**config.mk**
```make
export PLATFORM = asap7
export DESIGN_NAME = limn2600_mem_arbiter
export DESIGN_NICKNAME = d
export VERILOG_FILES = /design/src/rtl/limn2600_mem_pkg.sv /design/src/rtl/limn2600_rr_arb2.sv /design/src/rtl/limn2600_mem_arbiter.sv
export SDC_FILE = /design/constraint.sdc
export NUM_CORES = 1
export LEC_CHECK = 0
export BUFFER_PORTS_ARGS = -buffer_cell BUFx4_ASAP7_75t_R
export CORE_MARGIN = 1
export CORE_UTILIZATION = 55
export CORNER = TC
export DETAILED_ROUTE_END_ITERATION = 8
export PLACE_DENSITY = 0.92
export SLEW_MARGIN = 30
export SYNTH_ARGS = -nofsm -noshare
export SYNTH_HDL_FRONTEND = slang
export SYNTH_SLANG_ARGS = --single-unit
```
**constraint.sdc**
```tcl
# times in ps, capacitances in fF
create_clock -name clk -period 1412 [get_ports clk]
set_clock_uncertainty 10 [all_clocks]
set_input_delay 70.6 -clock clk [delete_from_list [all_inputs] [get_ports clk]]
set_output_delay 70.6 -clock clk [all_outputs]
set_load 5 [all_outputs]
```
**src/rtl/limn2600_mem_pkg.sv**
```systemverilog
// Shared types and constants for the limn2600 memory arbiter.
// Holds FSM states, port ids and the default RAM bank selector.
package limn2600_mem_pkg;

    typedef enum logic [1:0] {
        IDLE   = 2'd0,
        ACCESS = 2'd1,
        RESP   = 2'd2
    } state_e;

    typedef enum logic {
        PORT_I = 1'b0,
        PORT_D = 1'b1
    } port_e;

    localparam logic [15:0] RAM_HI_DEFAULT = 16'h0000;

    // Misaligned access, or a write outside the RAM bank.
    function automatic logic acc_err(
        input logic [31:0] addr,
        input logic        we,
        input logic [15:0] ram_hi
    );
        return (addr[1:0] != 2'b00) ||
               (we && (addr[31:16] != ram_hi));
    endfunction

endpackage

```
**src/rtl/limn2600_rr_arb2.sv**
```systemverilog
// Two-way round-robin picker for the memory arbiter.
// Bit 0 is the I port, bit 1 the D port.
module limn2600_rr_arb2 (
    input  logic       clk,
    input  logic       rst,
    input  logic [1:0] req,
    input  logic       advance,
    output logic [1:0] grant
);

    logic last_d_q;
    logic last_d_d;

    // Single requester wins; a tie goes to the port not granted last.
    always_comb begin
        grant = 2'b00;
        unique case (req)
            2'b01:   grant = 2'b01;
            2'b10:   grant = 2'b10;
            2'b11:   grant = last_d_q ? 2'b01 : 2'b10;
            default: grant = 2'b00;
        endcase
    end

    // Remember which port was granted when the grant is taken.
    always_comb begin
        last_d_d = last_d_q;
        if (advance && (grant != 2'b00)) begin
            last_d_d = grant[1];
        end
    end

    // Reset makes D the "last" winner, so I wins the first tie.
    always_ff @(posedge clk or posedge rst) begin
        if (rst) begin
            last_d_q <= 1'b1;
        end else begin
            last_d_q <= last_d_d;
        end
    end

endmodule

```
**src/rtl/limn2600_mem_arbiter.sv**
```systemverilog
// Arbiter between instruction-fetch and data ports onto one DRAM.
// One transaction at a time: grant, ACCESS, RESP, then ack.
module limn2600_mem_arbiter
    import limn2600_mem_pkg::*;
#(
    parameter logic [15:0] RAM_HI = RAM_HI_DEFAULT
) (
    input  logic        clk,
    input  logic        rst,
    input  logic        i_req,
    input  logic [31:0] i_addr,
    output logic        i_ack,
    output logic [31:0] i_rdata,
    output logic        i_err,
    input  logic        d_req,
    input  logic        d_we,
    input  logic [31:0] d_addr,
    input  logic [31:0] d_wdata,
    output logic        d_ack,
    output logic [31:0] d_rdata,
    output logic        d_err,
    output logic        mem_we,
    output logic [31:0] mem_addr,
    output logic [31:0] mem_data_in,
    input  logic [31:0] mem_data_out,
    input  logic        mem_rdy,
    output logic        busy
);

    state_e      state_q, state_d;
    port_e       port_q, port_d;
    logic        we_q, we_d;
    logic        err_q, err_d;
    logic        mem_we_q, mem_we_d;
    logic [31:0] mem_addr_q, mem_addr_d;
    logic [31:0] mem_wdata_q, mem_wdata_d;
    logic        i_ack_q, i_ack_d;
    logic [31:0] i_rdata_q, i_rdata_d;
    logic        i_err_q, i_err_d;
    logic        d_ack_q, d_ack_d;
    logic [31:0] d_rdata_q, d_rdata_d;
    logic        d_err_q, d_err_d;

    logic [1:0]  elig;
    logic [1:0]  grant;
    logic        go;

    // A port being acked this cycle is finishing, not requesting.
    assign elig = {d_req & ~d_ack_q, i_req & ~i_ack_q};
    assign go   = (state_q == IDLE) && mem_rdy;

    limn2600_rr_arb2 u_rr (
        .clk     (clk),
        .rst     (rst),
        .req     (elig),
        .advance (go),
        .grant   (grant)
    );

    // Next-state and registered-output computation for the FSM.
    always_comb begin
        state_d     = state_q;
        port_d      = port_q;
        we_d        = we_q;
        err_d       = err_q;
        mem_we_d    = 1'b0;
        mem_addr_d  = mem_addr_q;
        mem_wdata_d = mem_wdata_q;
        i_ack_d     = 1'b0;
        i_rdata_d   = i_rdata_q;
        i_err_d     = i_err_q;
        d_ack_d     = 1'b0;
        d_rdata_d   = d_rdata_q;
        d_err_d     = d_err_q;
        unique case (state_q)
            IDLE: begin
                if (go && (grant != 2'b00)) begin
                    state_d = ACCESS;
                    if (grant[1]) begin
                        port_d      = PORT_D;
                        mem_addr_d  = d_addr;
                        mem_wdata_d = d_wdata;
                        we_d        = d_we;
                        err_d       = acc_err(d_addr, d_we, RAM_HI);
                    end else begin
                        port_d      = PORT_I;
                        mem_addr_d  = i_addr;
                        mem_wdata_d = '0;
                        we_d        = 1'b0;
                        err_d       = acc_err(i_addr, 1'b0, RAM_HI);
                    end
                    mem_we_d = we_d && !err_d;
                end
            end
            ACCESS: begin
                state_d = RESP;
            end
            RESP: begin
                state_d = IDLE;
                if (port_q == PORT_D) begin
                    d_ack_d   = 1'b1;
                    d_err_d   = err_q;
                    d_rdata_d = (we_q || err_q) ? '0 : mem_data_out;
                end else begin
                    i_ack_d   = 1'b1;
                    i_err_d   = err_q;
                    i_rdata_d = err_q ? '0 : mem_data_out;
                end
            end
            default: begin
                state_d = IDLE;
            end
        endcase
    end

    // All FSM state and outputs; reset abandons any transaction.
    always_ff @(posedge clk or posedge rst) begin
        if (rst) begin
            state_q     <= IDLE;
            port_q      <= PORT_I;
            we_q        <= 1'b0;
            err_q       <= 1'b0;
            mem_we_q    <= 1'b0;
            mem_addr_q  <= '0;
            mem_wdata_q <= '0;
            i_ack_q     <= 1'b0;
            i_rdata_q   <= '0;
            i_err_q     <= 1'b0;
            d_ack_q     <= 1'b0;
            d_rdata_q   <= '0;
            d_err_q     <= 1'b0;
        end else begin
            state_q     <= state_d;
            port_q      <= port_d;
            we_q        <= we_d;
            err_q       <= err_d;
            mem_we_q    <= mem_we_d;
            mem_addr_q  <= mem_addr_d;
            mem_wdata_q <= mem_wdata_d;
            i_ack_q     <= i_ack_d;
            i_rdata_q   <= i_rdata_d;
            i_err_q     <= i_err_d;
            d_ack_q     <= d_ack_d;
            d_rdata_q   <= d_rdata_d;
            d_err_q     <= d_err_d;
        end
    end

    assign mem_we      = mem_we_q;
    assign mem_addr    = mem_addr_q;
    assign mem_data_in = mem_wdata_q;
    assign i_ack       = i_ack_q;
    assign i_rdata     = i_rdata_q;
    assign i_err       = i_err_q;
    assign d_ack       = d_ack_q;
    assign d_rdata     = d_rdata_q;
    assign d_err       = d_err_q;
    assign busy        = (state_q != IDLE);

endmodule

```
== Word level (Yosys, flattened, before mapping) ==
Cells that the tools add are included.
Operators by class
  $add $sub $neg: 0
  $mul: 0
  divide/modulo/power cells: 0
  $lt $le $gt $ge: 0
  equal/unequal tests: 6
  shift-type cells: 0
  mux-type cells: 21
  bitwise logic cells: 5
  reductions and logical operators: 16
Operators with widths (count)
  $mux W32: 4
  $reduce_bool A16 Y1: 1
  $mux W1: 13
  $reduce_bool A2 Y1: 4
  $eq A2 B2 Y1 const B: 3
  $pmux W2 S3: 1
  $reduce_and A2 Y1: 3
  $eq A2 B1 Y1 const B: 2
  $logic_and A1 B1 Y1: 4
  $mux W2: 2
  $pmux W2 S2: 1
  $not A1 Y1: 3
  $and A1 B1 Y1: 2
  $logic_not A2 Y1: 1
  $logic_or A1 B1 Y1: 2
  $ne A2 B1 Y1 const B: 1
  $logic_not A1 Y1: 1
Storage, ports and cells
  flip-flop bits (word level): 139
  bits in latches: 0
  bits in writable memories: 0
  ROM bits: 0
  bits of input ports: 134
  logic and storage cells: 62
  memories: 0

== Longest topological paths before layout ==
Gate-level depths: netlist (run 1).
  word-level depth: 12
  gate-level depth with buffers: 6

== By module ==
Synthesis (run 1) repeated with hierarchy kept, for this count alone.
Unflattened totals
  cell total of the unflattened synthesis: 650
  area total of the unflattened synthesis: 92.758 µm²
Modules (own cells, without submodules)
  limn2600_mem_arbiter: instances 1, cells each 641, area an instance 91.737 µm², sequential area each 52.313 µm²
  limn2600_rr_arb2: instances 1, cells each 9, area an instance 1.021 µm², sequential area each 0.379 µm²

== Least setup slack after synthesis (run 1) ==
No wires, ideal clock.
  path kind: input to register
  start: input port d_addr[31]
  end: register mem_we_q, in the netlist mem_we
  setup time: 22.1 ps
  data arrival time: 215.0 ps
  data required time: 1379.9 ps
  setup slack: 1164.9 ps
  stages on the path: 4
  buffers on the path: 0
  cell sequence: OR4x1 > OR5x1 > OAI21x1 > AND5x2
Between the ends
  longest elaborated chain between the ends: 10
RTL lines
  from (decl): line limn2600_mem_arbiter.sv:17  | input logic [31:0] d_addr,
  $reduce_bool A16 Y1: line limn2600_mem_pkg.sv:25  | (we && (addr[31:16] != ram_hi));
  $logic_and A1 B1 Y1: line limn2600_mem_pkg.sv:25
  $logic_or A1 B1 Y1: line limn2600_mem_pkg.sv:24  | return (addr[1:0] != 2'b00) ||
  $mux W1: line limn2600_mem_arbiter.sv:79  | if (grant[1]) begin
  $mux W1: line limn2600_mem_arbiter.sv:77  | if (go && (grant != 2'b00)) begin
  $mux W1: line limn2600_mem_arbiter.sv:75  | unique case (state_q)
  $logic_not A1 Y1: line limn2600_mem_arbiter.sv:92  | mem_we_d = we_d && !err_d;
  $logic_and A1 B1 Y1: line limn2600_mem_arbiter.sv:92
  $mux W1: line limn2600_mem_arbiter.sv:77
  $mux W1: line limn2600_mem_arbiter.sv:75
  named net mem_we_d: line limn2600_mem_arbiter.sv:34  | logic mem_we_q, mem_we_d;
  to (signal assigned): line limn2600_mem_arbiter.sv:137  | mem_we_q <= mem_we_d;
  to (decl): line limn2600_mem_arbiter.sv:34
The timed path passes the listed nets, and every way through them passes these cells. The select of a mux whose other input is x is not followed.
A chain may end at the register's enable or synchronous reset.

== Worst setup path after layout (run 1) ==
  start: register i_ack_q, in the netlist i_ack
  end: register mem_wdata_q[4], in the netlist mem_data_in[4]
Between the ends
  longest elaborated chain between the ends: 7
  elaborated cells between the ends (all ways): 10
RTL lines
  from (decl): line limn2600_mem_arbiter.sv:37  | logic i_ack_q, i_ack_d;
  from (signal assigned): line limn2600_mem_arbiter.sv:140  | i_ack_q <= i_ack_d;
  $not A1 Y1 (*): line limn2600_mem_arbiter.sv:49  | assign elig = {d_req & ~d_ack_q, i_req & ~i_ack_q};
  $and A1 B1 Y1 (*): line limn2600_mem_arbiter.sv:49
  $eq A2 B2 Y1 or $eq A2 B1 Y1 (tied branches): line limn2600_rr_arb2.sv:17  | unique case (req)
  $pmux W2 S3 (*): line limn2600_rr_arb2.sv:17
  $reduce_bool A2 Y1: line limn2600_mem_arbiter.sv:77
  $logic_and A1 B1 Y1: line limn2600_mem_arbiter.sv:77
  $reduce_and A2 Y1 (no line)
  to (signal assigned): line limn2600_mem_arbiter.sv:139  | mem_wdata_q <= mem_wdata_d;
  to (decl): line limn2600_mem_arbiter.sv:36  | logic [31:0] mem_wdata_q, mem_wdata_d;
Mark *: on every way between the ends. The rest lies on a longest branch, timed or not.

==> key figures, run 1 <==
Finish
  – Share of layout cells above drive strength 1: 0.431
  – Final net count: 1,188
  – ANT cells: 0
  – Synth-to-layout area growth: 41.1%

Detailed routing
  – Initial DRC count: 252
  – Pre-antenna DRT Iters: 4
  – Per-cell routed wire length: 2.15 um
  – Routed Antenna Nets: 0
  – Drt total wl: 2.51 mm
  – DRC: 0
  – Via count: 7,839
  – Via density: 6.74

Worst setup path
  – CP Launch Type: flip-flop
  – Critical Path Fanout Max: 34
  – Critical Path RT: 1464 ps
  – Critical Path Sink Type: flip-flop
  – WP data arrival: 452 ps
  – Max incr delay on CP: 72 ps
  – Delay-heaviest family, CP: simple AND/OR/NAND/NOR gates
  – Critical path class: reg2reg
  – Cell type of the slowest stage on the worst timing path: DFFASRHQNx1
  – Critical path buffer and inverter count: 1
  – Critical Path, Cell by Cell: NAND2x2 -> OAI21x1 -> BUFx3 -> NOR2x2 -> AO22x2

Clock network
  – Clk buf depth: 2
  – Clock-pin slew on the worst setup and hold paths: 16 ps
  – CTS sink count: 139
  – Root buf cell: BUFx4
  – CTS tree: done
  – CTS Buf Count: 17
  – Latest clock arrival within the worst-skew pair: 83 ps
  – H-tree Lvls: 4

Timing
  – F_max: 2.50 GHz
  – RSZ-0062 raised after global routing: false
  – Post-layout minimum cycle time: 400 ps
  – Max_slew headroom: 0.455
  – Final hold vios: 0
  – Final setup TNS: 0 ps
  – Tightest Pin Transition: 175 ps
  – Count of final setup violators: 0
  – Fin. max-slew vios: 0
  – Final WS setup: 1012 ps
  – Period utilization: 0.283

Pwr
  – PwrDens: 4000 mW/mm^2
  – Sequential power share: 0.307
  – Sw frac: 0.392
  – Combinational power share: 0.495
  – Peak VDD IR: 0.00134 V
  – P_int: 0.328 mW
  – Switching pwr: 0.212 mW
  – Clock network fraction of total power: 0.197
  – Leak: 108 nW

Synth
  – Leading area contributor after synthesis: DFFASRHQNx1
  – Top post-synthesis cells by area: DFFASRHQNx1, AO21x1, INVx1, AND3x1, AO22x2
  – Syn avg cell area: 0.148 um^2
  – Most frequent cell after synthesis: DFFASRHQNx1
  – Area share of the largest cell type after synthesis: 0.550
  – Cells after synthesis: 647
  – Synth Register Bits: 139
  – Ys Warns: 1
  – Main synth FF type: DFFASRHQNx1
  – Ys async rst share: 1.00
  – Post-Syn Area: 95.7 um^2
  – Post-synthesis sequential area ratio: 0.550
  – Distinct cells, synth: 30
  – Commonest cells post-synth: DFFASRHQNx1, INVx1, AO21x1, AND3x1, OA21x2

Floorplan
  – Ports: 268
  – Die height: 15.2 um
  – Std-Cell Rows: 48
  – Full die area: 231 um^2
  – Core box area: 170 um^2
  – Initial cell density of the core: 0.563
  – Die Wd: 15.2 um

Job
  – Max-cap violations: 0

Place
  – Routability cong.: 0.566
  – Port Buf Inserts: 267
  – Dpl hpwl: 1.81 mm
  – Post-place setup slack: 1006 ps

Global routing
  – Largest net degree at the start of global routing: 69
  – First-pass GRT wire length: 3.81 mm
  – Vias in the first global route: 7,329
  – Remaining Overflow, GRT: 0
  – GRT Util Overall: 0.131

Hold path
  – Hold Path Class: in2reg

Status
  – Outcome: finished, final reports clean
layout by cell type, fill, tap and decap left out, types with 2 or more instances in the layout:
cell         instances
BUFx4              268
OA211x2             33
BUFx16f              2
BUFx2               25
NAND2x1              4
OR3x2                2
INVx3                5
AO21x2              14
AND2x2               3
AND3x1              64
AO22x2              31
OR4x1                2
INVx4                8
AO21x1             115
BUFx10              17
AO22x1               2
INVx2                2
DFFASRHQNx1        139
OA21x2              35
AOI21x1              2
OR5x1                2
OAI21x1              2
NAND2x2              2
BUFx3                5
TIEHIx1            139
INVx5                3
INVx1              135
flip-flops by register name, indices dropped and copies added, names as in the netlist:
signal and cells:
d_ack 1, d_err 1, d_rdata 32, err_q 1, i_ack 1, i_err 1
i_rdata 32, mem_addr 32, mem_data_in 32, mem_we 1, port_q 1, state_q 2
u_rr.last_d_q 1, we_q 1
area by class of cell:
| cell class | count | area, um^2 |
|---|---|---|
| inverters | 140 | 6.25 |
| repair buffers | 298 | 30.1 |
| clock inverters | 13 | 1.14 |
| tie cells | 139 | 6.08 |
| clock buffers | 19 | 3.65 |
| multi-input cells | 319 | 32.4 |
| flip-flops and latches | 139 | 52.7 |
| well taps | 96 | 2.80 |
| fillers | 782 | 35.0 |
path summary, 6_finish.rpt:
kind                              from         endpoint  slack, ps  cells past startpoint
max                              i_ack   mem_data_in[4]       1012                      5
min                        d_wdata[11]  mem_data_in[11]          4                      2
min reg2reg                d_rdata[25]      d_rdata[25]         60                      2
max reg2reg                      i_ack   mem_data_in[4]       1012                      5
min in group asynchronous          rst  mem_data_in[30]          9                      2
max in group asynchronous          rst       i_rdata[7]       1195                      5
cell families after synthesis:
family,synth area share
compound gates,0.257
buf+inv,0.111
flops,0.550
other cells,0.000457
simple gates,0.0812
metal layers:
metal / global-route usage / up-vias / routed length (um)
M4: 0.0764 / 136 / 460
M3: 0.250 / 765 / 1190
M2: 0.280 / 4116 / 747
M1: - / 2822 / -
M6: 0 / 0 / 0
M7: 0 / - / 0
M5: 0.0399 / 0 / 104
power groups by stage:
stage / sequential, mW / combinational (mW) / clock [mW]
floorplan: 0.167 / 0.178 / 0
global placement: 0.167 / 0.262 / 0
detailed placement: 0.168 / 0.265 / 0
CTS: 0.166 / 0.266 / 0.107
global route: 0.168 / 0.277 / 0.111
finish: 0.166 / 0.268 / 0.107
what timing repair did:
item	4_1_cts	5_1_grt
endpoints found under the hold margin	0	24
hold buffers	0	24
setup buffers	0	0
gates resized for setup	0	0
stage by stage:
step                cells  hold WS (ps)  area, um^2   util  total power, mW
finish               1163          4.17         135  0.794            0.540
global route         1163        -0.436         135  0.794            0.555
CTS                  1139          1.35         133  0.784            0.539
detailed placement   1107          59.9         129  0.756            0.433
global placement     1105          59.6         128  0.752            0.429
floorplan             785          61.5         102      -            0.345
(Power assumes the default switching activity.)
==> inputs of run 2 (changes only) <==
--- a/config.mk
+++ b/config.mk
@@ -7,10 +7,10 @@
 export LEC_CHECK = 0
 export BUFFER_PORTS_ARGS = -buffer_cell BUFx4_ASAP7_75t_R
 export CORE_MARGIN = 1
-export CORE_UTILIZATION = 55
+export CORE_UTILIZATION = 51
 export CORNER = TC
 export DETAILED_ROUTE_END_ITERATION = 8
-export PLACE_DENSITY = 0.92
+export PLACE_DENSITY = 0.87
 export SLEW_MARGIN = 30
 export SYNTH_ARGS = -nofsm -noshare
 export SYNTH_HDL_FRONTEND = slang
==> constraint.sdc (replaced) <==
# times in ps, capacitances in fF
create_clock -name clk -period 370 [get_ports clk]
set_clock_uncertainty 10 [all_clocks]
set_input_delay 18.5 -clock clk [delete_from_list [all_inputs] [get_ports clk]]
set_output_delay 18.5 -clock clk [all_outputs]
set_load 5 [all_outputs]
==> key figures, run 2 (synthesized netlist as in run 1, its figures left out) <==
Detailed routing
  – Via count: 9,580 (+22%)
  – Pre-antenna DRT Iters: 4 (unchanged)
  – DRC: 0 (unchanged)
  – Per-cell routed wire length: 2.16 um (+0.30%)
  – Routed Antenna Nets: 0 (unchanged)
  – Initial DRC count: 226 (-10%)
  – Drt total wl: 3.18 mm (+27%)
  – Via density: 6.51 (-3.4%)

Worst setup path
  – Cell type of the slowest stage on the worst timing path: NOR2x2
  – Critical Path, Cell by Cell: AND2x2 -> OAI21x1 -> NOR2x2 -> AO22x2 -> BUFx2
  – Critical path buffer and inverter count: 1 (unchanged)
  – CP Launch Type: flip-flop
  – Reg-to-Reg End: mem_data_in[10]
  – Max incr delay on CP: 71 ps (about the same)
  – WP data arrival: 395 ps (-57 ps)
  – Critical Path RT: 425 ps (-1039 ps)
  – Delay-heaviest family, CP: simple AND/OR/NAND/NOR gates
  – Critical Path Sink Type: flip-flop
  – R2r startpoint: d_ack
  – FF-to-FF path depth: 5 (unchanged)
  – Critical path class: reg2reg
  – Reg-to-reg slack, setup: 30 ps (-983 ps)
  – Critical Path Fanout Max: 34 (unchanged)

Finish
  – Commonest non-fill, non-tap cells in the layout: BUFx2, BUFx4, DFFASRHQNx1, TIEHIx1, INVx1
  – Final Util: 0.853 (+0.0588)
  – Commonest non-fill, non-tap cell in the layout: BUFx2
  – ANT cells: 0 (unchanged)
  – Final net count: 1,493 (+26%)
  – Synth-to-layout area growth: 64.3%
  – Area occupied by multi-input gates: 32.4 um^2 (unchanged)
  – Share of layout cells above drive strength 1: 0.558 (+0.126)
  – Filler cells: 676 (-14%)
  – Sequential cell area: 52.7 um^2 (unchanged)

Hold path
  – WHS Path Cells: 5 (+3)
  – Hold Path Class: in2reg
  – Hold Crit Start: d_wdata[5]
  – Min-Delay Endpoint: mem_data_in[5]

Timing
  – Period utilization: 0.920 (+0.636)
  – Max_slew headroom: 0.596 (+0.142)
  – Tightest Pin Transition: 129 ps (-45.4 ps)
  – Final hold vios: 0 (unchanged)
  – RSZ-0062 raised after global routing: false
  – Final setup TNS: 0 ps (unchanged)
  – F_max: 2.94 GHz (+17%)
  – Post-layout minimum cycle time: 340 ps (-59.5 ps)
  – Count of final setup violators: 0 (unchanged)
  – Fin. max-slew vios: 0 (unchanged)

Floorplan
  – Core box area: 184 um^2 (+8.5%)
  – Die Wd: 15.7 um (+3.3%)
  – Die height: 15.7 um (+3.3%)
  – Initial cell density of the core: 0.519 (-0.0439)
  – Full die area: 246 um^2 (+6.8%)
  – Ports: 268 (unchanged)
  – Std-Cell Rows: 50 (+4.2%)

Pwr
  – Peak VDD IR: 0.00506 V (+280%)
  – PwrDens: 13,900 mW/mm^2 (+250%)
  – Leak: 132 nW (+22%)

Clock network
  – Latest clock arrival within the worst-skew pair: 84 ps (about the same)
  – Setup bufs post-CTS: 0 (unchanged)
  – Clk buf depth: 2 (unchanged)
  – Clock-pin slew on the worst setup and hold paths: 16 ps (about the same)
  – CTS tree: done
  – CTS sink count: 139 (unchanged)
  – Root buf cell: BUFx4
  – H-tree Lvls: 4 (unchanged)
  – CTS Buf Count: 17 (unchanged)

Global routing
  – GRT Util Overall: 0.143 (+0.0127)
  – Vias in the first global route: 8,602 (+17%)
  – M4 GRT Util: 0.0665 (-0.00990)
  – M2 usage: 0.296 (+0.0157)
  – Remaining Overflow, GRT: 0 (unchanged)
  – Grt peak-use layer: M2
  – Global Route M3 Usage: 0.294 (+0.0437)
  – First-pass GRT wire length: 4.48 mm (+18%)
  – Largest net degree at the start of global routing: 52 (-25%)

Job
  – Max-cap violations: 0 (unchanged)

Place
  – Dpl hpwl: 1.72 mm (-5.2%)
  – Port Buf Inserts: 267 (unchanged)
  – Routability cong.: 0.576 (+1.7%)

Status
  – Outcome: finished, final reports clean
==> run 2: through the flow <==
stage               setup WS, ps  total power [mW]  cell area (um^2)  cells  hold slack [ps]
floorplan                   76.1              1.31               102    785             14.9
global placement            63.5              1.64               129   1116             39.2
detailed placement          55.4              1.65               129   1116             39.4
CTS                         40.3              2.13               150   1378            -28.7
global route                21.3              2.23               157   1472           -0.913
finish                      29.8              2.18               157   1472             2.38
==> run 2: layout make-up <==
type                            instances  share of cell area
Clock buffer                           21              0.0249
Sequential cell                       139               0.335
Multi-Input combinational cell        319               0.206
Inverter                              140              0.0398
Tap cell                              100              0.0185
Timing Repair Buffer                  603               0.331
Clock inverter                         11             0.00667
Tie cell                              139              0.0386
==> run 2: report_power, final <==
| part | switching [mW] | leakage (nW) | total, mW | internal (mW) |
|---|---|---|---|---|
| combinational | 0.610 | 102 | 1.12 | 0.510 |
| sequential | 0.0509 | 22.2 | 0.636 | 0.585 |
| clock | 0.194 | 7.06 | 0.426 | 0.233 |
| total | 0.855 | 132 | 2.18 | 1.33 |
==> run 2: worst reg2reg max path: cells and delay by family, from the launching register on <==
| family | cells | stage delay, ps |
|---|---|---|
| DFF | 1 | 64 |
| AOI/OAI and AO/OA | 2 | 96 |
| and+or+nand+nor | 2 | 133 |
| buffers and inverters | 1 | 20 |
==> run 2: repair_timing <==
action	in CTS	in global routing
endpoints found under the hold margin	195	56
hold buffers	230	94
resized for setup	0	0
==> run 2: how the worst max path moves through the flow <==
stage	start	to	slack (ps)	depth (start not counted)
floorplan	rst	u_rr.last_d_q	76	1
global placement	d_ack	mem_data_in[21]	64	4
detailed placement	d_ack	mem_data_in[21]	55	4
CTS	d_ack	mem_data_in[21]	40	5
global route	d_ack	mem_data_in[21]	21	5
finish	d_ack	mem_data_in[10]	30	5
==> run 2: layer usage <==
| layer | wire length [um] | part of all wire | up-vias |
|---|---|---|---|
| M7 | 0 | 0 | - |
| M6 | 0 | 0 | 0 |
| M5 | 161 | 0.051 | 0 |
| M4 | 521 | 0.16 | 162 |
| M3 | 1630 | 0.51 | 1071 |
| M2 | 871 | 0.27 | 4915 |
| M1 | - | - | 3432 |
==> inputs of run 3 (changes only) <==
--- a/config.mk
+++ b/config.mk
@@ -7,10 +7,10 @@
 export LEC_CHECK = 0
 export BUFFER_PORTS_ARGS = -buffer_cell BUFx4_ASAP7_75t_R
 export CORE_MARGIN = 1
-export CORE_UTILIZATION = 51
+export CORE_UTILIZATION = 35
 export CORNER = TC
 export DETAILED_ROUTE_END_ITERATION = 8
-export PLACE_DENSITY = 0.87
+export PLACE_DENSITY = 0.65
 export SLEW_MARGIN = 30
 export SYNTH_ARGS = -nofsm -noshare
 export SYNTH_HDL_FRONTEND = slang
==> key figures, run 3 (synthesized netlist as in run 1, its figures left out) <==
Status
  – Outcome: finished, final reports clean

Clock network
  – Setup bufs post-CTS: 0 (unchanged)
  – Clock-pin slew on the worst setup and hold paths: 16 ps (about the same)
  – H-tree Lvls: 4 (unchanged)
  – Root buf cell: BUFx4
  – Clk buf depth: 2 (unchanged)
  – CTS sink count: 139 (unchanged)
  – CTS tree: done
  – Hold-fix buffers, CTS: 234 (+1.7%)
  – Latest clock arrival within the worst-skew pair: 83 ps (about the same)
  – CTS Buf Count: 17 (unchanged)
  – Resized Gates After CTS: 0 (unchanged)

Timing
  – RSZ-0062 raised after global routing: false
  – F_max: 2.93 GHz (-0.32%)
  – Final setup TNS: 0 ps (unchanged)
  – Post-layout minimum cycle time: 341 ps (+1.09 ps)
  – Count of final setup violators: 0 (unchanged)
  – Fin. max-slew vios: 0 (unchanged)
  – Period utilization: 0.923 (+0.00293)
  – Tightest Pin Transition: 192 ps (+63.2 ps)
  – Final hold vios: 0 (unchanged)
  – Max_slew headroom: 0.399 (-0.197)

Global routing
  – Largest net degree at the start of global routing: 69 (+33%)
  – First-pass GRT wire length: 4.27 mm (-4.7%)
  – Vias in the first global route: 8,318 (-3.3%)
  – Remaining Overflow, GRT: 0 (unchanged)
  – GRT Util Overall: 0.0965 (-0.0468)

Floorplan
  – Ports: 268 (unchanged)
  – Std-Cell Rows: 60 (+20%)
  – Core box area: 267 um^2 (+45%)
  – Die Wd: 18.5 um (+18%)
  – Initial cell density of the core: 0.359 (-0.160)
  – Full die area: 344 um^2 (+39%)
  – Die height: 18.5 um (+18%)

Finish
  – Final Util: 0.599 (-0.254)
  – Final net count: 1,510 (+1.1%)
  – ANT cells: 0 (unchanged)
  – Commonest non-fill, non-tap cell in the layout: BUFx2
  – Commonest non-fill, non-tap cells in the layout: BUFx2, BUFx4, DFFASRHQNx1, TIEHIx1, INVx1
  – Share of layout cells above drive strength 1: 0.563 (+0.00541)
  – Synth-to-layout area growth: 66.8%

Hold path
  – Hold Path Class: in2reg

Detailed routing
  – DRC: 0 (unchanged)
  – Routed Antenna Nets: 0 (unchanged)
  – Per-cell routed wire length: 1.91 um (-11%)
  – Pre-antenna DRT Iters: 4 (unchanged)
  – Drt total wl: 2.89 mm (-9.2%)
  – Via count: 9,266 (-3.3%)
  – Via density: 6.14 (-5.6%)
  – Initial DRC count: 232 (+2.7%)

Worst setup path
  – Reg-to-reg slack, setup: 29 ps (about the same)
  – Critical Path RT: 424 ps (about the same)
  – WP data arrival: 395 ps (about the same)
  – Critical path class: reg2reg
  – CP Launch Type: flip-flop
  – Critical Path Sink Type: flip-flop
  – Critical Path Fanout Max: 34 (unchanged)

Pwr
  – Sw frac: 0.388 (-0.00334)
  – P_int: 1.33 mW (about the same)
  – Switching pwr: 0.842 mW (-1.5%)
  – Leak: 133 nW (+1.2%)
  – Peak VDD IR: 0.00730 V (+44%)
  – Combinational power share: 0.510 (-0.003)
  – PwrDens: 13,600 mW/mm^2 (-2.1%)
  – Clock network fraction of total power: 0.199 (+0.004)
  – Sequential power share: 0.291 (about the same)

Place
  – Dpl hpwl: 1.84 mm (+6.9%)
  – Port Buf Inserts: 267 (unchanged)
  – Routability cong.: 0.554 (-3.8%)

Job
  – Max-cap violations: 0 (unchanged)
==> run 3: metal layers <==
layer,GRT usage,routed length [um],up-vias
M7,0,0,-
M1,-,-,3466
M5,0.0242,104,0
M6,0,0,0
M3,0.190,1380,674
M4,0.0521,383,112
M2,0.209,1020,5014
==> run 3: critical path, cell delays in order, from the launching register on <==
cell,delay [ps]
DFFASRHQNx1,64
AND2x2,60
OAI21x1,35
BUFx3,54
AOI21x1,20
BUFx2,22
AND5x2,34
BUFx2,18
==> run 3: final timing paths <==
kind,startpoint,to,cells past startpoint
worst max-delay path,d_ack,mem_we,7
max in group asynchronous,rst,d_ack,7
worst max register to register,d_ack,mem_we,7
worst min-delay path,mem_data_out[13],i_rdata[13],5
worst min register to register,d_rdata[25],d_rdata[25],2
min in group asynchronous,rst,u_rr.last_d_q,6
==> run 3: per-stage QoR <==
stage / instance area [um^2] / hold slack (ps) / power, mW / worst slack, ps / cells
after floorplan: 102 / 14.9 / 1.31 / 76.1 / 785
after global placement: 129 / 37.2 / 1.65 / 66.1 / 1135
after detailed placement: 129 / 38.2 / 1.66 / 62.7 / 1135
after CTS: 152 / -27.9 / 2.15 / 29.6 / 1401
after global routing: 160 / 0.0701 / 2.24 / 13.8 / 1509
final: 160 / 2.44 / 2.17 / 28.7 / 1509
==> run 3: layout make-up <==
class                   count  area, um^2
clock inverters            13        1.76
fillers                  1343         107
inverters                 140        6.25
clock buffers              19        3.72
flip-flops and latches    139        52.7
repair buffers            620        53.3
well taps                 120        3.50
multi-input cells         319        32.4
tie cells                 139        6.08
==> run 3: power groups by stage <==
stage	Combinational [mW]	Sequential [mW]	Clock [mW]
after floorplan	0.680	0.634	0
after global placement	1.01	0.637	0
after detailed placement	1.02	0.640	0
after CTS	1.08	0.632	0.437
after global routing	1.15	0.638	0.450
final	1.11	0.631	0.431
